==> src/rtl/blake_pkg.sv <==
// Shared definitions for the BLAKE-512 round controller and message/constant mux:
// step-index geometry, controller state encoding, cb constants and sigma permutations.
package blake_pkg;

  localparam int unsigned IDX_W  = 7;
  localparam int unsigned NSTEPS = 128;

  typedef enum logic [2:0] {
    StIdle,
    StInit,
    StIssue,
    StWait,
    StFinal,
    StDone
  } state_e;

  localparam logic [63:0] CB [16] = '{
    64'h243F6A8885A308D3, 64'h13198A2E03707344, 64'hA4093822299F31D0, 64'h082EFA98EC4E6C89,
    64'h452821E638D01377, 64'hBE5466CF34E90C6C, 64'hC0AC29B7C97C50DD, 64'h3F84D5B5B5470917,
    64'h9216D5D98979FB1B, 64'hD1310BA698DFB5AC, 64'h2FFD72DBD01ADFB7, 64'hB8E1AFED6A267E96,
    64'hBA7C9045F12C7F99, 64'h24A19947B3916CF7, 64'h0801F2E2858EFC16, 64'h636920D871574E69
  };

  // One row per permutation, position 0 in the most significant nibble.
  localparam logic [63:0] SIGMA [10] = '{
    64'h0123456789abcdef, 64'hea489fd61c02b753, 64'hb8c052fdae367194, 64'h7931dcbe265a40f8,
    64'h905724afe1bc683d, 64'h2c6a0b834d75fe19, 64'hc51fed4a0763928b, 64'hdb7ec13950f4862a,
    64'h6fe9b308c2d714a5, 64'ha2847615fb9e3cd0
  };

  // Message word index for a given round and position; rounds 10..15 reuse rows 0..5.
  function automatic logic [3:0] sigma_sel(input logic [3:0] round, input logic [3:0] pos);
    logic [3:0]  row_sel;
    logic [63:0] row;
    row_sel = (round >= 4'd10) ? round - 4'd10 : round;
    row     = SIGMA[row_sel] >> {4'd15 - pos, 2'b00};
    return row[3:0];
  endfunction

endpackage

==> src/rtl/blake_step_cnt.sv <==
// Step index register for the BLAKE round controller: clears, increments and
// saturates at the last step of the block.
module blake_step_cnt
  import blake_pkg::*;
#(
  parameter int unsigned LAST_IDX = NSTEPS - 1
) (
  input  logic             clk,
  input  logic             rst_n,
  input  logic             clr,
  input  logic             inc,
  output logic [IDX_W-1:0] idx,
  output logic             last
);

  logic [IDX_W-1:0] idx_q, idx_d;

  assign last = (idx_q == IDX_W'(LAST_IDX));
  assign idx  = idx_q;

  always_comb begin
    idx_d = idx_q;
    if (clr) begin
      idx_d = '0;
    end else if (inc && !last) begin
      idx_d = idx_q + 1'b1;
    end
  end

  always_ff @(posedge clk or negedge rst_n) begin
    if (!rst_n) begin
      idx_q <= '0;
    end else begin
      idx_q <= idx_d;
    end
  end

endmodule

==> src/rtl/blake_round_ctrl.sv <==
// Sequencer for the single-G-core BLAKE-512 compression datapath.
// Optional abort path enabled by defining BLAKE_CTRL_ABORT_EN.
module blake_round_ctrl
  import blake_pkg::*;
#(
  parameter int unsigned NROUNDS = 16,
  parameter int unsigned MSG_W   = 640
) (
  input  logic             clk,
  input  logic             rst_n,
  input  logic             start,
  input  logic [MSG_W-1:0] msg_in,
  input  logic             g_done,
`ifdef BLAKE_CTRL_ABORT_EN
  input  logic             abort,
  output logic             aborted,
`endif
  output logic             busy,
  output logic             done,
  output logic [MSG_W-1:0] msg_out,
  output logic [IDX_W-1:0] counter_idx,
  output logic             v_init,
  output logic             g_start,
  output logic             final_en
);

  state_e           state_q, state_d;
  logic [MSG_W-1:0] msg_q;
  logic             abort_hit;
  logic             cnt_clr, cnt_inc, cnt_last;

`ifdef BLAKE_CTRL_ABORT_EN
  logic aborted_q;

  assign abort_hit = abort && (state_q != StIdle);
  assign aborted   = aborted_q;

  always_ff @(posedge clk or negedge rst_n) begin
    if (!rst_n) begin
      aborted_q <= 1'b0;
    end else begin
      aborted_q <= abort_hit;
    end
  end
`else
  assign abort_hit = 1'b0;
`endif

  always_comb begin
    state_d = state_q;
    unique case (state_q)
      StIdle:  if (start) state_d = StInit;
      StInit:  state_d = StIssue;
      StIssue: state_d = StWait;
      StWait:  if (g_done) state_d = cnt_last ? StFinal : StIssue;
      StFinal: state_d = StDone;
      StDone:  state_d = StIdle;
      default: state_d = StIdle;
    endcase
    // Abort wins over every other transition.
    if (abort_hit) state_d = StIdle;
  end

  always_ff @(posedge clk or negedge rst_n) begin
    if (!rst_n) begin
      state_q <= StIdle;
      msg_q   <= '0;
    end else begin
      state_q <= state_d;
      if (state_q == StIdle && start) msg_q <= msg_in;
    end
  end

  // Index returns to zero on the cycle after DONE or abort; held everywhere else.
  assign cnt_clr = (state_q == StIdle) || (state_q == StDone) || abort_hit;
  assign cnt_inc = (state_q == StWait) && g_done && !abort_hit;

  blake_step_cnt #(
    .LAST_IDX (NROUNDS * 8 - 1)
  ) u_step_cnt (
    .clk   (clk),
    .rst_n (rst_n),
    .clr   (cnt_clr),
    .inc   (cnt_inc),
    .idx   (counter_idx),
    .last  (cnt_last)
  );

  always_comb begin
    busy     = (state_q != StIdle);
    v_init   = (state_q == StInit);
    g_start  = (state_q == StIssue) && !abort_hit;
    final_en = (state_q == StFinal) && !abort_hit;
    done     = (state_q == StDone) && !abort_hit;
  end

  assign msg_out = msg_q;

endmodule

==> config.mk <==
export PLATFORM = asap7
export DESIGN_NAME = blake_round_ctrl
export DESIGN_NICKNAME = d
export VERILOG_FILES = /design/src/rtl/blake_pkg.sv /design/src/rtl/blake_step_cnt.sv /design/src/rtl/blake_round_ctrl.sv
export SDC_FILE = /design/constraint.sdc
export NUM_CORES = 1
export LEC_CHECK = 0
export CAP_MARGIN = 40
export CORE_AREA = 1 1 43.9 44.1
export CORNER = WC
export CTS_CLUSTER_SIZE = 10
export DETAILED_ROUTE_END_ITERATION = 10
export DIE_AREA = 0 0 44.9 45.1
export DONT_BUFFER_PORTS = 1
export PLACE_DENSITY = 0.4
export SYNTH_ARGS = -nofsm -noshare
export SYNTH_HDL_FRONTEND = slang
export SYNTH_SLANG_ARGS = --single-unit
==> constraint.sdc <==
# times in ps, capacitances in fF
create_clock -name clk -period 960 [get_ports clk]
set_clock_uncertainty 15 [all_clocks]
set_input_delay 192 -clock clk [delete_from_list [all_inputs] [get_ports clk]]
set_output_delay 192 -clock clk [all_outputs]
set_load 2 [all_outputs]
==> results of run 1 <==
==> power by group through the flow <==
stage / clock network, mW / logic [mW] / registers [mW]
after global placement: 0 / 0.331 / 0.753
after floorplan: 0 / 0.272 / 0.736
final: 0.864 / 0.328 / 0.744
after CTS: 0.879 / 0.333 / 0.745
after detailed placement: 0 / 0.332 / 0.751
after global routing: 0.902 / 0.351 / 0.751
==> logic make-up (layout without fill, tap and decap cells) <==
family / after synthesis / after routing / share of synthesized area [%]
flops: 650 / 650 / 61.0
other cells: 1 / 650 / 0.0108
buf+inv: 800 / 771 / 10.1
xor+xnor: 1 / 1 / 0.0397
simple gates: 672 / 672 / 14.6
compound gates: 651 / 651 / 14.2
==> cells in the final DEF (no fill, tap or decap) <==
cell,n
BUFx2,12
OR3x1,5
OA211x2,3
CKINVDCx12,2
BUFx3,4
INVx1,652
OR5x2,1
TIEHIx1,650
BUFx16f,9
OR2x2,2
NOR3x1,1
OR2x4,1
OR5x1,1
BUFx5,10
OAI21x1,4
BUFx24,73
AO21x1,643
NOR2x1,641
OR4x1,3
XNOR2x2,1
AND5x1,3
AND2x4,1
AND3x1,10
NAND2x1,3
BUFx6f,5
INVx8,4
AOI22x1,1
DFFASRHQNx1,650
==> routing by layer <==
metal	global-route usage [%]	vias up	wire length, µm
M7	0	-	1
M5	5.73	20	1650
M6	0	18	0
M2	13.9	14200	4260
M3	12.2	2060	5100
M4	8.11	847	2770
M1	-	8799	-
==> sequential cells by signal, summed over array words and instances, names as in the netlist <==
register and count:
msg_out 640, u_step_cnt.idx 7, state_q 3
==> layout make-up <==
cell class / count / area (µm²)
sequential: 650 / 246
tap: 398 / 11.6
clock buffer: 75 / 31.8
fill: 8148 / 1370
tie: 650 / 28.4
multi-input combinational: 1324 / 117
clock inverter: 6 / 1.34
inverter: 652 / 28.5
timing repair buffer: 38 / 6.18
==> critical path: cells and delay by family, from the launching register on <==
| kind | cells | cell delay [ps] |
|---|---|---|
| AO/OA/AOI/OAI | 1 | 42 |
| buffers and inverters | 1 | 135 |
| flip-flops | 1 | 135 |
| AND/OR/NAND/NOR | 3 | 208 |
==> timing repair <==
item,CTS,global route
hold endpoints to repair,25,0
setup buffers,0,0
hold buffers,1,0
==> worst paths after layout <==
| check | startpoint | endpoint | slack [ps] | depth (start not counted) |
|---|---|---|---|---|
| worst max-delay path | state_q[1] | msg_out[138] | 329 | 5 |
| worst min-delay path | rst_n | msg_out[479] | 25 | 0 |
| worst max register to register | state_q[1] | msg_out[138] | 329 | 5 |
| worst min register to register | u_step_cnt.idx[6] | u_step_cnt.idx[6] | 86 | 1 |
| max in group asynchronous | rst_n | msg_out[34] | 387 | 4 |
| min in group clk | msg_in[572] | msg_out[572] | 49 | 1 |
==> metrics by stage <==
step	instance area, µm²	cells	power, mW
after floorplan	432	3424	1.01
after global placement	436	3708	1.08
after detailed placement	436	3708	1.08
after CTS	469	3790	1.96
after global routing	471	3793	2.00
final	471	3793	1.94
==> summary.txt, run 1 <==
Status
  • Outcome: finished clean

Synthesis
  • Most frequent cell after synthesis: INVx1
  • Largest cells by area after synthesis: DFFASRHQNx1, AO21x1, NOR2x1, INVx1, BUFx2
  • Synth unique cells: 25
  • Proportion of netlist area held by the largest area contributor: roughly three fifths
  • Largest area contributor in the netlist: DFFASRHQNx1
  • Yosys reg bits: 650
  • Top cells by instance count after synthesis: INVx1, DFFASRHQNx1, AO21x1
  • Synth warn: 1
  • FFs w/ async S/R, synth: 100%
  • Mapped Cells: 2775
  • Cell Area, Synth: slightly above 400 µm²
  • Top_reg_cell synth: DFFASRHQNx1
  • Seq/Total Area, Yosys: 61.0%
  • Avg Inst Size Synth: approximately 0.15 µm²

Drt
  • Post-DR vias/cell: 6.84
  • # DRC: 0
  • DR iter-0 viols: 615
  • Vias: 25900
  • Drt first pass iters: 4
  • Post-DRT Antenna Nets: 0
  • WL final: 13800 µm
  • Routed wire per std cell: between 3 and 4 µm

Placement
  • Gpl congestion: 0.585
  • HPWL Detailed: between 10000 and 15000 µm
  • # port buffers: 0
  • Dpl ws: 356 ps

Pwr
  • Worst VDD drop: 2.15 mV
  • Internal: around 1.4 mW
  • PwrDens: 4110 mW/mm²
  • Combinational Power Share: 16.9%
  • LEAKAGE: 3810 nW
  • Sw Ratio: 28.1%
  • Net switching power: 0.544 mW
  • Seq pwr share: 38.4%
  • Clock share of power: 44.6%

Clock network
  • Worst-Skew Late Latency: 133 ps
  • CTS Buffer Depth: 3
  • Htree depth: 3
  • CTS tree: done
  • Cts repair resizes: 0
  • Reg clk slew, reported paths: 16 ps
  • TritonCTS buffer count: 74
  • Root Driver: BUFx16f
  • CTS Sinks: between 600 and 700

Floorplan
  • Die area: 0.00202 mm²
  • Row count: 159
  • Die height: 45.1 µm
  • Ports: 1296
  • Die X-Extent: between 40 and 50 µm
  • Core area: roughly 0.0018 mm²
  • Initial Utilization: 22.0%

Cells and area
  • Area growth syn-to-layout: 16.6%
  • Antenna fix cells: 0
  • End-of-flow core utilization: 25.6%
  • Share of cells above drive strength 1: 3.77%
  • Nets: 4034

Timing
  • Worst Max-Slew Pin Slew: about 300 ps
  • Final hold viol count: 0
  • Unrepaired setup endpoints after global routing: no
  • Fmax: 1.58 GHz
  • Max transition margin: 5.78%
  • Slew Viols, Final: 0
  • Finish-stage setup viols: 0
  • Final min period: 631 ps
  • Hold slack final: 24.7 ps
  • Setup WS post-layout: 329 ps
  • Setup TNS: 0 ps
  • Final period util: 65.7%

Worst setup path
  • Critical Path Start Type: flop
  • Crit Path Category: reg -> reg
  • CP max-delay cell: BUFx5
  • Worst EP arrival: 729 ps
  • Critical Path End Type: flop
  • CP required: 1058 ps
  • Cells along the critical path: AND3x1 -> AND2x4 -> BUFx5 -> NOR2x1 -> AO21x1
  • Crit-path max FO: 83
  • CP max stage delay: 135 ps

Run
  • Max Cap Viol: 0

Global route
  • Grt total ovfl: 0
  • Vias in the first global route: 23200
  • Total track usage: 7.84%
  • First-pass GRT wire length: 18400 µm
  • Largest net degree at the start of global routing: 138

Hold path
  • HP Class: in -> async
Power figures use the tool's default switching activity.
==> inputs of run 2 (changes only) <==
--- a/config.mk
+++ b/config.mk
@@ -12,7 +12,7 @@
 export DETAILED_ROUTE_END_ITERATION = 10
 export DIE_AREA = 0 0 44.9 45.1
 export DONT_BUFFER_PORTS = 1
-export PLACE_DENSITY = 0.4
+export PLACE_DENSITY = 0.41
 export SYNTH_ARGS = -nofsm -noshare
 export SYNTH_HDL_FRONTEND = slang
 export SYNTH_SLANG_ARGS = --single-unit
==> constraint.sdc (replaced) <==
# times in ps, capacitances in fF
create_clock -name clk -period 535 [get_ports clk]
set_clock_uncertainty 15 [all_clocks]
set_input_delay 107 -clock clk [delete_from_list [all_inputs] [get_ports clk]]
set_output_delay 107 -clock clk [all_outputs]
set_load 2 [all_outputs]
==> run 2 against run 1 <==
Against the previous run:
- sequential power increased by 79%
- non-clock buffer count increased by 1331
- sequential share of layout area decreased by 9.2 points
- worst setup slack got worse by 320 ps
- core utilization increased by 5.5 points
- via count increased by 23%
- global-route usage increased by 0.16 points
- largest power group unchanged
==> summary.txt, run 2 (same netlist as run 1, synthesis figures left out) <==
Status
  • Outcome: finished clean

Timing
  • Finish-stage setup viols: 0 (unchanged)
  • Worst Max-Slew Pin Slew: 307 ps (+5.44 ps)
  • Setup TNS: 0 ps (unchanged)
  • Final hold viol count: 0 (unchanged)
  • Setup WS post-layout: 8.10 ps (-321 ps)
  • Unrepaired setup endpoints after global routing: no
  • Hold slack final: 19.4 ps (-5.33 ps)
  • Slew Viols, Final: 0 (unchanged)
  • Final period util: 98.5%
  • Final min period: 527 ps
  • Max transition margin: 4.08% (-1.7 points)
  • Fmax: 1.90 GHz

Placement
  • HPWL Detailed: 10900 µm (+0.75%)
  • Placed inst area: 442 µm² (+1.2%)
  • # port buffers: 0 (unchanged)
  • Gpl congestion: 0.591 (+1.2%)
  • Dpl ws: 71.2 ps (-285 ps)
  • Post-Place Cells: 3752 (+1.2%)

Pwr
  • PwrDens: 6550 mW/mm² (+59%)
  • LEAKAGE: 5310 nW (+39%)
  • Tot Pwr: 3.75 mW (+93%)
  • Worst VDD drop: 3.58 mV (+66%)

Cells and area
  • Share of cells above drive strength 1: 30.9% (+27 points)
  • Most frequent cells in the layout: BUFx2, INVx1, DFFASRHQNx1, TIEHIx1, AO21x1
  • Nets: 5365 (+33%)
  • End-of-flow core utilization: 31.1% (+5.5 points)
  • Max reg flops: 640 (unchanged)
  • Fin cells: 5124 (+35%)
  • Finished layout cell area: 572 µm² (+21%)
  • Area growth syn-to-layout: 41.6%
  • Most common cell after layout, fill and taps aside: BUFx2
  • Antenna fix cells: 0 (unchanged)

Drt
  • Post-DR vias/cell: 6.24 (-8.7%)
  • WL final: 14300 µm (+3.5%)
  • M3 wire len: 6110 µm (+20%)
  • Post-DRT Antenna Nets: 0 (unchanged)
  • M2 wire length: 4800 µm (+13%)
  • Routed wire per std cell: 2.78 µm (-23%)
  • DR iter-0 viols: 644 (+4.7%)
  • Drt first pass iters: 4 (unchanged)
  • WL M4: 2230 µm (-20%)
  • # DRC: 0 (unchanged)
  • Vias: 32000 (+23%)

Worst setup path
  • CP max stage delay: 96 ps (-39 ps)
  • Worst EP arrival: 658 ps (-71 ps)
  • CP delay by family, top: buffers and inverters
  • Critical Path End Type: asynchronous set/reset pin
  • CP max-delay cell: BUFx24
  • CP dominant cell by count: BUFx24
  • WP buf/inv: 7 (+6)
  • Crit Path Category: in -> async
  • Crit-path max FO: 101 (+22%)
  • Cells along the critical path: BUFx2 -> BUFx8 -> BUFx24 -> BUFx24 -> BUFx24 -> BUFx24 -> BUFx24
  • Critical Path Start Type: input pin
  • CP required: 666 ps (-392 ps)

Floorplan
  • Die X-Extent: 44.9 µm (unchanged)
  • Die height: 45.1 µm (unchanged)
  • Row count: 159 (unchanged)
  • Die area: 0.00202 mm² (unchanged)
  • Initial Utilization: 22.0% (unchanged)
  • Ports: 1296 (unchanged)
  • Core area: 0.00184 mm² (unchanged)

Hold path
  • HP Class: in -> reg

Clock network
  • CTS Sinks: 650 (unchanged)
  • CTS Buffer Depth: 3 (unchanged)
  • Worst-Skew Late Latency: 129 ps (-4 ps)
  • TritonCTS buffer count: 74 (unchanged)
  • CTS tree: done
  • Reg clk slew, reported paths: 16 ps (about the same)
  • Htree depth: 3 (unchanged)
  • Post-CTS setup buffers: 0 (unchanged)
  • Root Driver: BUFx16f

Global route
  • Grt total ovfl: 0 (unchanged)
  • Largest net degree at the start of global routing: 136 (-1.4%)
  • Total track usage: 8.00% (+0.16 points)
  • Vias in the first global route: 27200 (+17%)
  • First-pass GRT wire length: 19200 µm (+4.7%)

Run
  • Max Cap Viol: 0 (unchanged)
[run 2: worst paths after layout]
check | startpoint | to | slack [ps] | depth (start not counted)
max | rst_n | msg_out[152] | 8 | 7
min | msg_in[82] | msg_out[82] | 19 | 3
max reg2reg | state_q[2] | msg_out[499] | 35 | 6
min reg2reg | u_step_cnt.idx[6] | u_step_cnt.idx[6] | 90 | 1
max in group clk | state_q[2] | final_en | 34 | 3
min in group asynchronous | rst_n | msg_out[464] | 20 | 3
[run 2: routing by layer]
layer,vias to the layer above,track usage [%]
M3,2436,13.8
M2,17300,15.1
M4,820,6.72
M5,10,4.61
M1,11500,-
M7,-,0
M6,4,0
[run 2: worst reg2reg max path, stage by stage (launching register included)]
cell	delay, ps
DFFASRHQNx1	85
AND3x1	50
AND2x4	56
BUFx6f	74
NOR2x1	131
AO21x1	43
BUFx2	32
[run 2: what timing repair did]
action | in CTS | in global routing
pin swaps | 0 | 0
gates cloned | 0 | 1
endpoints found under the setup margin | 1 | 33
hold endpoints to repair | 829 | 298
hold buffers | 767 | 517
[run 2: where the power goes]
group	internal [mW]	switching, mW
combinational	0.423	0.422
clock	1.08	0.480
sequential	1.19	0.144
total	2.69	1.05
[run 2: area by class of cell]
cell class,instances,area (µm²)
clock inverter,5,1.25
tie,650,28.4
timing repair buffer,1369,107
multi-input combinational,1324,117
sequential,650,246
clock buffer,76,32.2
fill,8924,1270
inverter,652,28.5
tap,398,11.6
==> inputs of run 3 (changes only) <==
--- a/config.mk
+++ b/config.mk
@@ -12,7 +12,7 @@
 export DETAILED_ROUTE_END_ITERATION = 10
 export DIE_AREA = 0 0 44.9 45.1
 export DONT_BUFFER_PORTS = 1
-export PLACE_DENSITY = 0.41
+export PLACE_DENSITY = 0.4
 export SYNTH_ARGS = -nofsm -noshare
 export SYNTH_HDL_FRONTEND = slang
 export SYNTH_SLANG_ARGS = --single-unit
==> run 3 against run 2 <==
Against the previous run:
- sequential share of layout area is 0.073 points higher
- largest cell class unchanged
- core utilization is 0.052 points lower
- sequential power hardly changed
- flip-flop and latch count stayed put
- critical path depth stayed put
- largest power group unchanged
- critical path type unchanged
==> summary.txt, run 3 (same netlist as run 1, synthesis figures left out) <==
Timing
  • Final hold viol count: 0 (unchanged)
  • Fmax: 1.93 GHz (+1.8%)
  • Unrepaired setup endpoints after global routing: no
  • Final min period: 518 ps (-9.26 ps)
  • Finish-stage setup viols: 0 (unchanged)
  • Setup TNS: 0 ps (unchanged)
  • Slew Viols, Final: 0 (unchanged)
  • Setup WS post-layout: 17.4 ps (+9.26 ps)
  • Max transition margin: 10.9% (+6.8 points)
  • Final period util: 96.8% (-1.7 points)
  • Worst Max-Slew Pin Slew: 285 ps (-21.8 ps)

Clock network
  • Root Driver: BUFx16f
  • TritonCTS buffer count: 75 (+1.4%)
  • Reg clk slew, reported paths: 17 ps (about the same)
  • Htree depth: 3 (unchanged)
  • CTS tree: done
  • CTS Buffer Depth: 3 (unchanged)
  • CTS Sinks: 650 (unchanged)
  • Worst-Skew Late Latency: 128 ps (about the same)

Worst setup path
  • CP max stage delay: 84 ps (-12 ps)
  • Worst EP arrival: 650 ps (-8 ps)
  • Cells along the critical path: BUFx2 -> BUFx8 -> BUFx24 -> BUFx24 -> BUFx24 -> BUFx24 -> BUFx24
  • WP buf/inv: 7 (unchanged)
  • CP delay by family, top: buffers and inverters
  • CP required: 668 ps (+2 ps)
  • CP dominant cell by count: BUFx24
  • Critical Path Start Type: input pin
  • CP max-delay cell: BUFx24
  • Crit-path max FO: 101 (unchanged)
  • Critical Path End Type: asynchronous set/reset pin
  • Crit Path Category: in -> async

Floorplan
  • Core area: 0.00184 mm² (unchanged)
  • Ports: 1296 (unchanged)
  • Row count: 159 (unchanged)
  • Initial Utilization: 22.0% (unchanged)
  • Die X-Extent: 44.9 µm (unchanged)
  • Die height: 45.1 µm (unchanged)
  • Die area: 0.00202 mm² (unchanged)

Run
  • Max Cap Viol: 0 (unchanged)

Hold path
  • HP Class: in -> reg

Drt
  • # DRC: 0 (unchanged)
  • Routed wire per std cell: 2.83 µm (+1.7%)
  • Post-DRT Antenna Nets: 0 (unchanged)
  • DR iter-0 viols: 640 (-0.62%)
  • Post-DR vias/cell: 6.26 (+0.21%)
  • Drt first pass iters: 4 (unchanged)
  • Vias: 32000 (+0.15%)
  • WL final: 14500 µm (+1.6%)

Pwr
  • Worst VDD drop: 3.87 mV (+8.1%)
  • Tot Pwr: 3.76 mW (+0.34%)
  • Sw Ratio: 27.8% (-0.15 points)
  • PwrDens: 6590 mW/mm² (+0.51%)
  • Net switching power: 1.04 mW (-0.18%)
  • Clock share of power: 41.8% (about the same)
  • Internal: 2.71 mW (+0.55%)
  • LEAKAGE: 5260 nW (-1.0%)
  • Combinational Power Share: 22.6% (about the same)
  • Seq pwr share: 35.5% (about the same)

Cells and area
  • Antenna fix cells: 0 (unchanged)
  • Most common cell after layout, fill and taps aside: BUFx2
  • Area growth syn-to-layout: 41.4%
  • Share of cells above drive strength 1: 30.8% (-0.065 points)
  • Nets: 5363 (-0.037%)
  • Most frequent cells in the layout: BUFx2, INVx1, DFFASRHQNx1, TIEHIx1, AO21x1
  • Finished layout cell area: 571 µm² (-0.17%)
  • Max reg flops: 640 (unchanged)

Placement
  • # port buffers: 0 (unchanged)
  • Gpl congestion: 0.587 (-0.69%)
  • HPWL Detailed: 11100 µm (+1.5%)
  • Placed inst area: 440 µm² (-0.30%)
  • Dpl ws: 79.9 ps (+8.75 ps)

Status
  • Outcome: finished clean

Global route
  • Grt total ovfl: 0 (unchanged)
  • Largest net degree at the start of global routing: 138 (+1.5%)
  • First-pass GRT wire length: 19400 µm (+1.0%)
  • Total track usage: 8.13% (+0.13 points)
  • Vias in the first global route: 27200 (+0.029%)
run 3: timing repair:
| item | CTS | global route |
|---|---|---|
| setup buffers | 0 | 4 |
| hold endpoints to repair | 820 | 283 |
| setup endpoints to repair | 0 | 63 |
| hold buffers | 767 | 517 |
run 3: path summary, 6_finish.rpt:
path / slack [ps] / from / endpoint / cells after the start
worst min-delay path: 19 / msg_in[37] / msg_out[37] / 3
max in group clk: 28 / state_q[2] / final_en / 3
worst max-delay path: 17 / rst_n / msg_out[40] / 7
worst min register to register: 87 / u_step_cnt.idx[6] / u_step_cnt.idx[6] / 1
worst max register to register: 50 / state_q[1] / msg_out[614] / 6
min in group asynchronous: 25 / rst_n / msg_out[552] / 3
run 3: cell type report:
type                            instances  area, µm²
Multi-Input combinational cell       1324        117
Timing Repair Buffer                 1366        106
Tie cell                              650       28.4
Clock inverter                          3      0.612
Inverter                              652       28.5
Fill cell                            8968       1270
Tap cell                              398       11.6
Clock buffer                           78       32.8
Sequential cell                       650        246
run 3: worst min-delay path, delay by kind of cell:
family | cells | cell delay (ps)
buf+inv | 2 | 49
compound gates | 1 | 29
run 3: per-layer routing:
| layer | global-route usage, % | wire length, µm | share of wire [%] |
|---|---|---|---|
| M5 | 4.77 | 1150 | 7.9 |
| M7 | 0 | 0 | 0 |
| M2 | 15.1 | 4920 | 34 |
| M6 | 0 | 0 | 0 |
| M3 | 13.8 | 6110 | 42 |
| M4 | 7.21 | 2310 | 16 |
run 3: stage by stage:
step,cells,util [%],hold WS (ps)
6_report,5121,31.0,19.3
5_1_grt,5121,31.0,2.65
4_1_cts,4592,28.8,-49.9
3_5_place_dp,3744,23.9,67.6
3_3_place_gp,3744,23.9,67.6
2_1_floorplan,3424,-,63.8
run 3: power groups by stage:
stage | Combinational [mW] | Clock [mW] | Sequential [mW]
detailed placement | 0.596 | 0 | 1.35
finish | 0.851 | 1.57 | 1.34
global route | 0.903 | 1.64 | 1.35
global placement | 0.594 | 0 | 1.35
CTS | 0.749 | 1.59 | 1.34
floorplan | 0.487 | 0 | 1.32
